===== src/rtl/command_link_if.sv =====
// Byte-stream side of command_link: UART receive strobe plus transmit valid/ready handshake.
interface command_link_if;
  logic       rx_valid;
  logic [7:0] rx_byte;
  logic       tx_valid;
  logic       tx_ready;
  logic [7:0] tx_byte;

  // slave is the framing stage, master is the UART pair around it.
  modport slave  (input rx_valid, rx_byte, tx_ready, output tx_valid, tx_byte);
  modport master (output rx_valid, rx_byte, tx_ready, input tx_valid, tx_byte);
endinterface


===== src/rtl/command_link.sv =====
// Frames UART bytes into 24-bit commands for the phase generator and serializes
// its replies back into checksummed byte frames, with one reply of buffering.
module command_link #(
  parameter int unsigned TIMEOUT_CYCLES = 1000,
  parameter logic [7:0]  CMD_SYNC       = 8'hA5,
  parameter logic [7:0]  REPLY_SYNC     = 8'h5A
) (
  input  logic          i_clk,
  input  logic          i_reset,
  command_link_if.slave link,
  output logic          o_command,
  output logic [23:0]   o_command_data,
  input  logic          i_reply,
  input  logic [23:0]   i_reply_data,
  output logic          o_overflow,
  output logic [7:0]    o_error_count
);
  localparam int unsigned TW = $clog2(TIMEOUT_CYCLES + 1);

  typedef enum logic [2:0] {RX_HUNT, RX_D2, RX_D1, RX_D0, RX_CHK} rx_state_t;
  typedef enum logic [2:0] {TX_IDLE, TX_SYNC, TX_B2, TX_B1, TX_B0, TX_CHK} tx_state_t;

  rx_state_t     rx_state_q, rx_state_d, rx_base;
  logic [TW-1:0] timer_q, timer_d;
  logic [23:0]   rx_data_q, rx_data_d;
  logic          command_d;
  logic [23:0]   command_data_d;
  logic          timeout, err_inc;

  tx_state_t     tx_state_q, tx_state_d;
  logic [23:0]   tx_word_q, tx_word_d;
  logic [23:0]   buf_q, buf_d;
  logic          buf_full_q, buf_full_d;
  logic [7:0]    tx_byte_d;
  logic          overflow_d, tx_hs, reply_started, handover;

  // A timeout and a byte in the same cycle: the byte is decoded as if in HUNT.
  assign timeout = (rx_state_q != RX_HUNT) && (timer_q == TW'(TIMEOUT_CYCLES));
  assign rx_base = timeout ? RX_HUNT : rx_state_q;

  always_comb begin
    // NOTE: every signal driven here gets a default first, so no path can infer a latch.
    rx_state_d     = rx_base;
    rx_data_d      = rx_data_q;
    command_d      = 1'b0;
    command_data_d = o_command_data;
    err_inc        = timeout;
    if (link.rx_valid) begin
      case (rx_base)
        RX_HUNT: if (link.rx_byte == CMD_SYNC) rx_state_d = RX_D2;
        RX_D2: begin
          rx_data_d[23:16] = link.rx_byte;
          rx_state_d       = RX_D1;
        end
        RX_D1: begin
          rx_data_d[15:8] = link.rx_byte;
          rx_state_d      = RX_D0;
        end
        RX_D0: begin
          rx_data_d[7:0] = link.rx_byte;
          rx_state_d     = RX_CHK;
        end
        RX_CHK: begin
          if (link.rx_byte == (rx_data_q[23:16] ^ rx_data_q[15:8] ^ rx_data_q[7:0])) begin
            command_d      = 1'b1;
            command_data_d = rx_data_q;
          end else begin
            err_inc = 1'b1;
          end
          rx_state_d = RX_HUNT;
        end
        default: rx_state_d = RX_HUNT;
      endcase
    end
    timer_d = (link.rx_valid || rx_state_d == RX_HUNT) ? '0 : timer_q + TW'(1);
  end

  always_ff @(posedge i_clk) begin
    // NOTE: sequential state is written with non-blocking assignments only.
    if (i_reset) begin
      rx_state_q     <= RX_HUNT;
      timer_q        <= '0;
      o_command      <= 1'b0;
      o_command_data <= '0;
      o_error_count  <= '0;
    end else begin
      rx_state_q     <= rx_state_d;
      timer_q        <= timer_d;
      o_command      <= command_d;
      o_command_data <= command_data_d;
      if (err_inc && o_error_count != 8'hFF) o_error_count <= o_error_count + 8'd1;
    end
  end

  // NOTE: payload registers carry no reset; the FSM states and buf_full decide when they matter.
  always_ff @(posedge i_clk) begin
    rx_data_q <= rx_data_d;
    tx_word_q <= tx_word_d;
    buf_q     <= buf_d;
  end

  assign tx_hs = link.tx_valid && link.tx_ready;

  always_comb begin
    tx_state_d    = tx_state_q;
    tx_word_d     = tx_word_q;
    buf_d         = buf_q;
    buf_full_d    = buf_full_q;
    overflow_d    = 1'b0;
    reply_started = 1'b0;
    handover      = 1'b0;
    case (tx_state_q)
      TX_IDLE: if (i_reply) begin
        tx_word_d     = i_reply_data;
        tx_state_d    = TX_SYNC;
        reply_started = 1'b1;
      end
      TX_SYNC: if (tx_hs) tx_state_d = TX_B2;
      TX_B2:   if (tx_hs) tx_state_d = TX_B1;
      TX_B1:   if (tx_hs) tx_state_d = TX_B0;
      TX_B0:   if (tx_hs) tx_state_d = TX_CHK;
      TX_CHK: if (tx_hs) begin
        // Chain straight into the next frame so back-to-back replies leave no gap.
        if (buf_full_q) begin
          tx_word_d  = buf_q;
          buf_full_d = 1'b0;
          tx_state_d = TX_SYNC;
          handover   = 1'b1;
        end else if (i_reply) begin
          tx_word_d     = i_reply_data;
          tx_state_d    = TX_SYNC;
          reply_started = 1'b1;
        end else begin
          tx_state_d = TX_IDLE;
        end
      end
      default: tx_state_d = TX_IDLE;
    endcase

    if (i_reply && !reply_started) begin
      if (!buf_full_q || handover) begin
        buf_d      = i_reply_data;
        buf_full_d = 1'b1;
      end else begin
        overflow_d = 1'b1;
      end
    end

    case (tx_state_d)
      TX_SYNC: tx_byte_d = REPLY_SYNC;
      TX_B2:   tx_byte_d = tx_word_d[23:16];
      TX_B1:   tx_byte_d = tx_word_d[15:8];
      TX_B0:   tx_byte_d = tx_word_d[7:0];
      TX_CHK:  tx_byte_d = tx_word_d[23:16] ^ tx_word_d[15:8] ^ tx_word_d[7:0];
      default: tx_byte_d = link.tx_byte;
    endcase
  end

  always_ff @(posedge i_clk) begin
    if (i_reset) begin
      tx_state_q    <= TX_IDLE;
      buf_full_q    <= 1'b0;
      link.tx_valid <= 1'b0;
      link.tx_byte  <= '0;
      o_overflow    <= 1'b0;
    end else begin
      tx_state_q    <= tx_state_d;
      buf_full_q    <= buf_full_d;
      link.tx_valid <= (tx_state_d != TX_IDLE);
      link.tx_byte  <= tx_byte_d;
      o_overflow    <= overflow_d;
    end
  end
endmodule


===== src/flat_wrapper.sv =====
// flat-port wrapper written by rule: the top's interface ports become plain ports
module command_link_flat 
#(
  parameter int unsigned TIMEOUT_CYCLES = 1000,
  parameter logic [7:0]  CMD_SYNC       = 8'hA5,
  parameter logic [7:0]  REPLY_SYNC     = 8'h5A
)
  (i_clk, i_reset, o_command, o_command_data, i_reply, i_reply_data, o_overflow, o_error_count, link_rx_valid, link_rx_byte, link_tx_ready, link_tx_valid, link_tx_byte);
  command_link_if link_i ();
  input  logic i_clk;
  input  logic i_reset;
  output logic o_command;
  output logic [23:0] o_command_data;
  input  logic i_reply;
  input  logic [23:0] i_reply_data;
  output logic o_overflow;
  output logic [7:0] o_error_count;
  input wire logic [$bits(link_i.rx_valid)-1:0] link_rx_valid;
  input wire logic [$bits(link_i.rx_byte)-1:0] link_rx_byte;
  input wire logic [$bits(link_i.tx_ready)-1:0] link_tx_ready;
  output wire logic [$bits(link_i.tx_valid)-1:0] link_tx_valid;
  output wire logic [$bits(link_i.tx_byte)-1:0] link_tx_byte;
  assign link_i.rx_valid = link_rx_valid;
  assign link_i.rx_byte = link_rx_byte;
  assign link_i.tx_ready = link_tx_ready;
  assign link_tx_valid = link_i.tx_valid;
  assign link_tx_byte = link_i.tx_byte;
  command_link #(.TIMEOUT_CYCLES(TIMEOUT_CYCLES), .CMD_SYNC(CMD_SYNC), .REPLY_SYNC(REPLY_SYNC)) u_core (.i_clk(i_clk), .i_reset(i_reset), .link(link_i), .o_command(o_command), .o_command_data(o_command_data), .i_reply(i_reply), .i_reply_data(i_reply_data), .o_overflow(o_overflow), .o_error_count(o_error_count));
endmodule

===== config.mk =====
export PLATFORM = asap7
export DESIGN_NAME = command_link_flat
export DESIGN_NICKNAME = d
export VERILOG_FILES = /design/src/rtl/command_link_if.sv /design/src/rtl/command_link.sv /design/src/flat_wrapper.sv
export SDC_FILE = /design/constraint.sdc
export NUM_CORES = 1
export LEC_CHECK = 0
export BUFFER_PORTS_ARGS = -buffer_cell BUFx4_ASAP7_75t_R
export CORE_UTILIZATION = 59
export CORNER = BC
export DETAILED_ROUTE_END_ITERATION = 10
export PLACE_DENSITY = 0.82
export SYNTH_ARGS = -nofsm -noshare
export SYNTH_HDL_FRONTEND = slang
export SYNTH_SLANG_ARGS = --single-unit

===== constraint.sdc =====
# times in ps, capacitances in fF
create_clock -name i_clk -period 330 [get_ports i_clk]
set_input_delay 66 -clock i_clk [delete_from_list [all_inputs] [get_ports i_clk]]
set_output_delay 66 -clock i_clk [all_outputs]
set_load 0.5 [all_outputs]

==> results of run 1 <==
[routing by layer]
layer  global-route usage, %  part of all wire [%]  vias to the layer above
M7                         0                     0                        -
M6                         0                     0                        0
M5                      3.60                   4.1                        0
M4                      2.89                   7.9                       73
M3                      20.8                    51                      351
M2                      20.9                    36                     3277
M1                         -                     -                     2429
[final timing paths]
kind                           startpoint                       to  slack [ps]  cells past startpoint
hold / removal           i_reply_data[11]         u_core.buf_q[11]          24                      2
setup reg to reg     u_core.tx_state_q[1]   u_core.link.tx_byte[2]          56                      8
hold reg to reg   u_core.o_error_count[6]  u_core.o_error_count[6]          43                      1
setup / recovery     u_core.tx_state_q[1]   u_core.link.tx_byte[2]          56                      8
[registers in the layout, indices dropped and copies added (netlist names), 3 cells and up]
register / cells
u_core.buf_q: 24
u_core.o_command_data: 24
u_core.rx_data_q: 24
u_core.tx_word_q: 24
u_core.timer_q: 10
u_core.link.tx_byte: 8
u_core.o_error_count: 8
u_core.rx_state_q: 3
u_core.tx_state_q: 3
[critical path, delay by kind of cell (launching register included)]
family,cells,cell delay [ps]
AND/OR/NAND/NOR,4,88
XOR/XNOR,1,28
flip-flops,1,63
AO/OA/AOI/OAI,2,51
buffers and inverters,1,29
[logic make-up (layout without fill, tap and decap cells)]
logic type,after synthesis,in the layout
AO/OA/AOI/OAI,159,159
XOR/XNOR,46,46
flip-flops,132,132
AND/OR/NAND/NOR,196,196
buffers and inverters,162,230
[placed cells by master, fill, tap and decap left out, drive strengths merged, types with 17 or more instances in the layout]
cell    Yosys  final
INV       115    124
AO21       37     37
XNOR2      35     35
AND3       17     17
AND2       19     19
NAND2      64     64
OA211      26     26
BUF        47    105
DFFHQN    132    132
NOR2       34     34
OA21       48     48
OR3        22     22
[power breakdown]
group          switching (uW)  total (uW)  internal [uW]
Clock                     278         695            417
Combinational             137         320            183
Sequential               44.8         759            714
Total                     460        1770           1310
[through the flow]
stage,std cells,util (%),worst slack [ps],power (uW)
finish,853,69.4,55.9,1770
global route,853,69.4,47.8,1810
CTS,853,69.4,59.7,1770
detailed placement,822,65.6,34.5,1090
global placement,822,65.6,38.9,1090
floorplan,695,-,65.3,1070
[layout make-up]
cell class,instances,share of cell area [%]
inverters,115,4.90
clock inverters,10,1.17
flip-flops and latches,132,36.7
clock buffers,21,4.38
repair buffers,84,8.17
multi-input cells,401,42.1
well taps,90,2.50
==> results.py, run 1 <==
metrics = {
    "placement": {
        "hpwl_um": 1160,
        "dpl_cell_area_um2": 99.0,
        "finalWeightedCongestion": 0.525,
        "portBuffers": 79,
    },
    "floorplanning": {
        "die_h_um": 14.5,
        "start_util_pct": 61.0,
        "io_pins": 80,
        "die_width_um": 14.5,
        "die-area_um2": 210,
        "rows": 45,
        "core_area_um2": 151,
    },
    "grt": {
        "grt_pass1_vias": 6025,
        "grt_pass1_wl_um": 2730,
        "grtUsageTotal_pct": 9.92,
        "overflow": 0,
        "grt_max_degree": 49,
    },
    "clock_network": {
        "hold_buffers": 0,
        "clkTransAtPathRegs_ps": 13,
        "cts_num_sinks": 132,
        "insertion_delay_ps": 62,
        "postCtsSetupRepairBufs": 0,
        "clk_path_buf_depth": 2,
        "h-tree-depth": 4,
        "cts_resized": 0,
        "numCtsBuffers": 17,
        "tritoncts": "built",
        "cts_root_buf": "BUFx4",
    },
    "sta": {
        "min_period_ps": 274,
        "final_max_slew_viol_count": 0,
        "rsz0062_at_grt": "no",
        "finalSetupViolations": 0,
        "hold_viol": 0,
        "period_share_pct": 83.1,
        "finClkSkew_ps": 4.41,
        "relSlewSlack_pct": 62.9,
        "fin_tns_setup_ps": 0,
        "fmax_mhz": 3650,
        "fin_hold_ws_ps": 23.6,
        "tightestPinTransition_ps": 119,
    },
    "worst_setup_path": {
        "path_max_fanout": 11,
        "worstPathArrival_ps": 327,
        "cp_slowest_stage_delay_ps": 63,
        "slowest_stage": "DFFHQNx1",
        "crit_type": "register to register",
        "worst_setup_path_end_kind": "register",
        "startpoint_type": "register",
        "worstPathRequired_ps": 383,
        "path_cells": "INVx1, NOR2x1, OAI21x1, AND2x2, OA222x2, XOR2x2, AND4x1, OR3x2",
    },
    "yosys": {
        "ys_ff_latch": 132,
        "ys.flop_type": "DFFHQNx1",
        "synth_warnings": 1,
        "synth_fa_ha_area_share_pct": 0,
        "ys_top_cells_by_count": "DFFHQNx1, INVx1, NAND2x1",
        "syn_avg_cell_area_um2": 0.132,
        "yosys.area_share.simple_pct": 19.6,
        "synth_compound_area_share_pct": 20.3,
        "async_reset_ff_share_pct": 0,
        "synth_top_area_share_pct": 41.8,
        "netlist_instances": 695,
        "yosysMostFrequentCell": "DFFHQNx1",
        "synth_comb_area_leader": "compound AO/OA/AOI/OAI gates",
        "syn-cell-area_um2": 92.1,
        "synth.largest_area_cell": "DFFHQNx1",
        "synth_area_leaders": "DFFHQNx1, NAND2x1, XNOR2x2, INVx1, OA21x2",
        "syn-num-nets": 732,
        "synth_xor_area_share_pct": 8.04,
        "yosysUniqueCellTypes": 43,
        "ys_seq_area_share_pct": 41.8,
    },
    "route": {
        "ant_nets": 0,
        "vias": 6130,
        "post-route-drc-count": 0,
        "drt_iter0_drc": 134,
        "routed_wl_um": 1670,
        "via_per_inst": 7.19,
        "dr_wl_m4_um": 132,
        "drt_pass1_iterations": 6,
        "wl_per_cell_um": 1.95,
        "drt-m2-wl_um": 607,
        "wl_m3_um": 857,
    },
    "finish": {
        "final_area_um2": 105,
        "multi_input_area_um2": 44.2,
        "n_antenna_cell": 0,
        "nets": 788,
        "layout.area.seq_um2": 38.5,
        "layout-drive-gt1-share_pct": 38.8,
        "syn_to_final_growth_pct": 13.8,
        "fill_cells": 717,
    },
    "min_path": {
        "worstHoldPathType": "primary input to register",
    },
    "power_and_ir_drop": {
        "p_per_area_mw_per_mm2": 16900,
        "peakVddDrop_mv": 5.06,
        "p_leak_uw": 0.0696,
    },
    "run": {
        "drv_cap": 0,
    },
    "status": {
        "status": "finished clean",
    },
}
(Power assumes the default switching activity.)
==> run 2: changes to the inputs <==
- clock period: 330 -> 280 ps (I/O delays scaled with it)
==> results.py, run 2 (synthesis gave the netlist of run 1 again) <==
metrics = {
    "status": {
        "status": "finished clean",
    },
    "worst_setup_path": {
        "path_cells": "INVx3, AND5x1, OAI21x1, NAND2x2, AO222x2, XOR2x2, AND4x1, OR3x2",
        "r2r_setup_slack_ps": 30,
        "path_max_fanout": 16,
        "r2r-start": "u_core.tx_state_q[0]",
        "worstRegToRegCells": 8,
        "crit_type": "register to register",
        "slowest_stage": "DFFHQNx1",
        "worst_setup_path_end_kind": "register",
        "worstPathRequired_ps": 335,
        "cp_slowest_stage_delay_ps": 51,
        "worstPathArrival_ps": 304,
        "cp_num_buf_inv": 1,
        "startpoint_type": "register",
        "r2r_end": "u_core.link.tx_byte[6]",
        "critPathTopFamily": "simple AND/OR/NAND/NOR gates",
    },
    "floorplanning": {
        "die_width_um": 14.5,
        "io_pins": 80,
        "die-area_um2": 210,
        "die_h_um": 14.5,
        "start_util_pct": 61.0,
        "core_area_um2": 151,
        "rows": 45,
    },
    "sta": {
        "hold_viol": 0,
        "finalSetupViolations": 0,
        "tightestPinTransition_ps": 112,
        "relSlewSlack_pct": 65.0,
        "final_max_slew_viol_count": 0,
        "fin_hold_ws_ps": 12.1,
        "min_period_ps": 250,
        "rsz0062_at_grt": "no",
        "fmax_mhz": 4000,
        "period_share_pct": 89.2,
        "finClkSkew_ps": 4.81,
        "fin_tns_setup_ps": 0,
    },
    "run": {
        "drv_cap": 0,
    },
    "route": {
        "via_per_inst": 7.08,
        "ant_nets": 0,
        "drt_iter0_drc": 116,
        "wl_per_cell_um": 1.94,
        "post-route-drc-count": 0,
        "vias": 6099,
        "drt_pass1_iterations": 4,
        "routed_wl_um": 1670,
    },
    "clock_network": {
        "postCtsSetupRepairBufs": 0,
        "clk_path_buf_depth": 2,
        "tritoncts": "built",
        "h-tree-depth": 4,
        "clkTransAtPathRegs_ps": 11,
        "cts_resized": 0,
        "cts_root_buf": "BUFx4",
        "cts_num_sinks": 132,
        "hold_buffers": 0,
        "insertion_delay_ps": 63,
        "numCtsBuffers": 17,
    },
    "min_path": {
        "worstHoldPathType": "primary input to register",
        "min_to": "u_core.buf_q[11]",
        "worstHoldStart": "i_reply_data[11]",
        "whs_path_depth": 2,
    },
    "finish": {
        "final_cell_mix": "DFFHQNx1, INVx1, BUFx4, NAND2x1, OA21x2",
        "syn_to_final_growth_pct": 14.4,
        "layout-drive-gt1-share_pct": 39.4,
        "nets": 795,
        "fill_cells": 774,
        "n_antenna_cell": 0,
        "final_common_cell": "DFFHQNx1",
    },
    "grt": {
        "grt_pass1_wl_um": 2740,
        "grt_max_degree": 49,
        "grtUsageTotal_pct": 10.1,
        "overflow": 0,
        "grt_pass1_vias": 5932,
    },
    "power_and_ir_drop": {
        "peakVddDrop_mv": 5.41,
        "power_uw": 2090,
        "p_per_area_mw_per_mm2": 19800,
        "p_leak_uw": 0.0705,
    },
    "placement": {
        "portBuffers": 79,
        "hpwl_um": 1220,
        "finalWeightedCongestion": 0.528,
    },
}
[run 2: changes by cell type in the layout (fill, tap and decap cells not counted), sizes merged]
cell     previous run  this run
BUF               105       115
CKINVDC             1         0
INV               124       123
[run 2: worst reg2reg max path, stage delays in order, from the launching register on]
cell and delay, ps:
DFFHQNx1 51, INVx3 11, AND5x1 40, OAI21x1 15, NAND2x2 26, AO222x2 37
XOR2x2 27, AND4x1 23, OR3x2 14
[run 2: final cells by class]
cell class / instances / area [um^2] / share of cell area (%)
Timing Repair Buffer: 91 / 9.29 / 8.82
Tap cell: 90 / 2.62 / 2.49
Inverter: 115 / 5.13 / 4.87
Multi-Input combinational cell: 401 / 44.2 / 41.9
Sequential cell: 132 / 38.5 / 36.5
Clock buffer: 24 / 4.93 / 4.68
Clock inverter: 8 / 0.700 / 0.664
[run 2: report_power, final]
part / total (uW) / leakage, uW / internal (uW) / switching [uW]
registers: 894 / 0.0204 / 842 / 52.5
logic: 377 / 0.0449 / 216 / 160
clock network: 817 / 0.00523 / 511 / 306
[run 2: how the worst max path moves through the flow]
stage / start / end / slack (ps) / cells after the start
CTS: u_core.tx_state_q[0] / u_core.link.tx_byte[6] / 30 / 8
detailed placement: link_tx_ready / u_core.link.tx_byte[6] / 4 / 8
floorplan: u_core.tx_state_q[0] / u_core.link.tx_byte[6] / 23 / 11
global placement: link_tx_ready / u_core.link.tx_byte[5] / 7 / 8
finish: u_core.tx_state_q[0] / u_core.link.tx_byte[6] / 30 / 8
global route: u_core.tx_state_q[0] / u_core.link.tx_byte[6] / 23 / 8
[run 2: metal layers]
layer | GRT usage (%) | routed length (um) | up-vias
M4 | 3.07 | 142 | 65
M5 | 3.46 | 58 | 0
M3 | 21.4 | 860 | 330
M2 | 21.1 | 611 | 3261
M7 | 0 | 0 | -
M6 | 0 | 0 | 0
M1 | - | - | 2443
[run 2: through the flow]
stage	instances	worst slack (ps)	util, %	cell area (um^2)
global route	861	22.6	69.8	105
global placement	829	6.80	66.1	99.7
finish	861	30.2	69.8	105
detailed placement	829	4.43	66.1	99.7
CTS	861	30.1	69.8	105
floorplan	695	23.1	-	92.1
==> run 3: changes to the inputs <==
- ABC_AREA: unset -> 1
- CORE_UTILIZATION: 59 -> 60
==> results.py, run 3 <==
metrics = {
    "status": {
        "status": "finished clean",
    },
    "worst_setup_path": {
        "crit_type": "register to register",
        "worstPathArrival_ps": 305,
        "worst_setup_path_end_kind": "register",
        "startpoint_type": "register",
        "worstPathRequired_ps": 331,
        "path_max_fanout": 9,
    },
    "yosys": {
        "yosysMostFrequentCell": "NAND2x1",
        "synth_area_leaders": "DFFHQNx1, NAND2x1, NOR2x1, AOI21x1, AO21x1",
        "synth.largest_area_cell": "DFFHQNx1",
        "ys.flop_type": "DFFHQNx1",
        "ys_ff_latch": 132,
        "syn-cell-area_um2": 113,
        "syn-num-nets": 934,
        "syn_avg_cell_area_um2": 0.126,
        "async_reset_ff_share_pct": 0,
        "yosysUniqueCellTypes": 36,
        "synth_top_area_share_pct": 34.2,
        "netlist_instances": 897,
        "synth_warnings": 1,
        "ys_top_cells_by_count": "NAND2x1, DFFHQNx1, NOR2x1",
        "ys_seq_area_share_pct": 34.2,
    },
    "min_path": {
        "worstHoldPathType": "primary input to register",
    },
    "sta": {
        "relSlewSlack_pct": 74.0,
        "finClkSkew_ps": 4.23,
        "min_period_ps": 254,
        "finalSetupViolations": 0,
        "hold_viol": 0,
        "period_share_pct": 90.6,
        "fin_tns_setup_ps": 0,
        "final_max_slew_viol_count": 0,
        "fin_hold_ws_ps": 14.1,
        "rsz0062_at_grt": "no",
        "tightestPinTransition_ps": 83.3,
        "fmax_mhz": 3940,
    },
    "floorplanning": {
        "die-area_um2": 247,
        "rows": 50,
        "die_width_um": 15.7,
        "die_h_um": 15.7,
        "core_area_um2": 184,
        "start_util_pct": 61.1,
        "io_pins": 80,
    },
    "finish": {
        "final_area_um2": 128,
        "final_cell_mix": "NAND2x1, DFFHQNx1, NOR2x1, INVx1, BUFx4",
        "final_common_cell": "NAND2x1",
        "syn_to_final_growth_pct": 14.0,
        "nets": 1013,
        "fin_util_pct": 69.6,
        "fill_cells": 965,
        "multi_input_area_um2": 65.2,
        "layout-drive-gt1-share_pct": 27.9,
        "n_antenna_cell": 0,
        "layout.area.seq_um2": 38.5,
    },
    "power_and_ir_drop": {
        "peakVddDrop_mv": 5.98,
        "power_uw": 2550,
        "p_per_area_mw_per_mm2": 19900,
        "p_leak_uw": 0.0830,
    },
    "route": {
        "drt_iter0_drc": 71,
        "via_per_inst": 6.50,
        "drt_pass1_iterations": 3,
        "routed_wl_um": 1910,
        "wl_per_cell_um": 1.75,
        "post-route-drc-count": 0,
        "vias": 7072,
        "ant_nets": 0,
    },
    "clock_network": {
        "postCtsSetupRepairBufs": 0,
        "tritoncts": "built",
        "cts_root_buf": "BUFx4",
        "clk_path_buf_depth": 2,
        "insertion_delay_ps": 62,
        "cts_resized": 0,
        "cts_num_sinks": 132,
        "numCtsBuffers": 17,
        "hold_buffers": 0,
        "clkTransAtPathRegs_ps": 12,
        "h-tree-depth": 4,
    },
    "grt": {
        "grt_max_degree": 49,
        "grt_pass1_vias": 6867,
        "grtUsageTotal_pct": 9.89,
        "overflow": 0,
        "grt_pass1_wl_um": 3170,
    },
    "placement": {
        "portBuffers": 79,
        "hpwl_um": 1420,
        "finalWeightedCongestion": 0.565,
        "dpl_cell_area_um2": 122,
    },
    "run": {
        "drv_cap": 0,
    },
}
[run 3: cell types whose count changed after synthesis, moves of 25 or more]
cell | before | now
AOI21x1 | 2 | 59
AO21x1 | 37 | 73
XNOR2x2 | 33 | 5
NAND2x1 | 63 | 138
NOR2x1 | 34 | 116
NAND3x1 | 0 | 25
OA211x2 | 26 | 1
[run 3: path summary, 6_finish.rpt]
path	from	endpoint	slack, ps	cells after the start
worst max-delay path	u_core.tx_state_q[2]	u_core.link.tx_byte[4]	26	12
worst max register to register	u_core.tx_state_q[2]	u_core.link.tx_byte[4]	26	12
worst min register to register	u_core.o_command_data[0]	u_core.o_command_data[0]	36	1
worst min-delay path	i_reply_data[16]	u_core.buf_q[16]	14	2
[run 3: per-stage QoR]
step	worst slack (ps)	std cells
detailed placement	14.7	1057
CTS	26.2	1088
floorplan	32.4	897
global route	14.4	1088
global placement	16.6	1057
finish	26.4	1088
[run 3: cell families after synthesis]
kind of cell              synth area share [%]
xor gates and xnor gates                  6.19
buffers and inverters                     7.95
and+or+nand+nor                           32.5
DFF                                       34.2
AOI/OAI and AO/OA                         19.2
[run 3: critical path, cell delays in order, from the launching register on]
cell      delay, ps
DFFHQNx1         56
BUFx3            25
NAND2x2          11
NOR2x1           18
AOI21x1          17
BUFx6f           22
NAND2x1          13
NAND2x1          13
NOR2x1           17
XOR2x1           22
NOR2x1           10
OAI21x1           8
AOI21x1          10
[run 3: final cells by class]
cell class	instances	share of cell area (%)
clock inverter	10	1.08
tap	100	2.27
sequential	132	30.0
multi-input combinational	605	50.8
inverter	123	4.41
clock buffer	21	3.74
timing repair buffer	97	7.73
[run 3: power by group]
part | switching (uW) | internal, uW
registers | 92.6 | 902
clock network | 333 | 513
logic | 377 | 332
[run 3: per-layer routing]
layer  GRT usage, %  vias up  wire [um]
M1                -     2963          -
M2             21.7     3791        743
M3             21.0      250        990
M4             2.84       66        126
M5             2.25        2         45
M6                0        0          0
M7                0        -          0
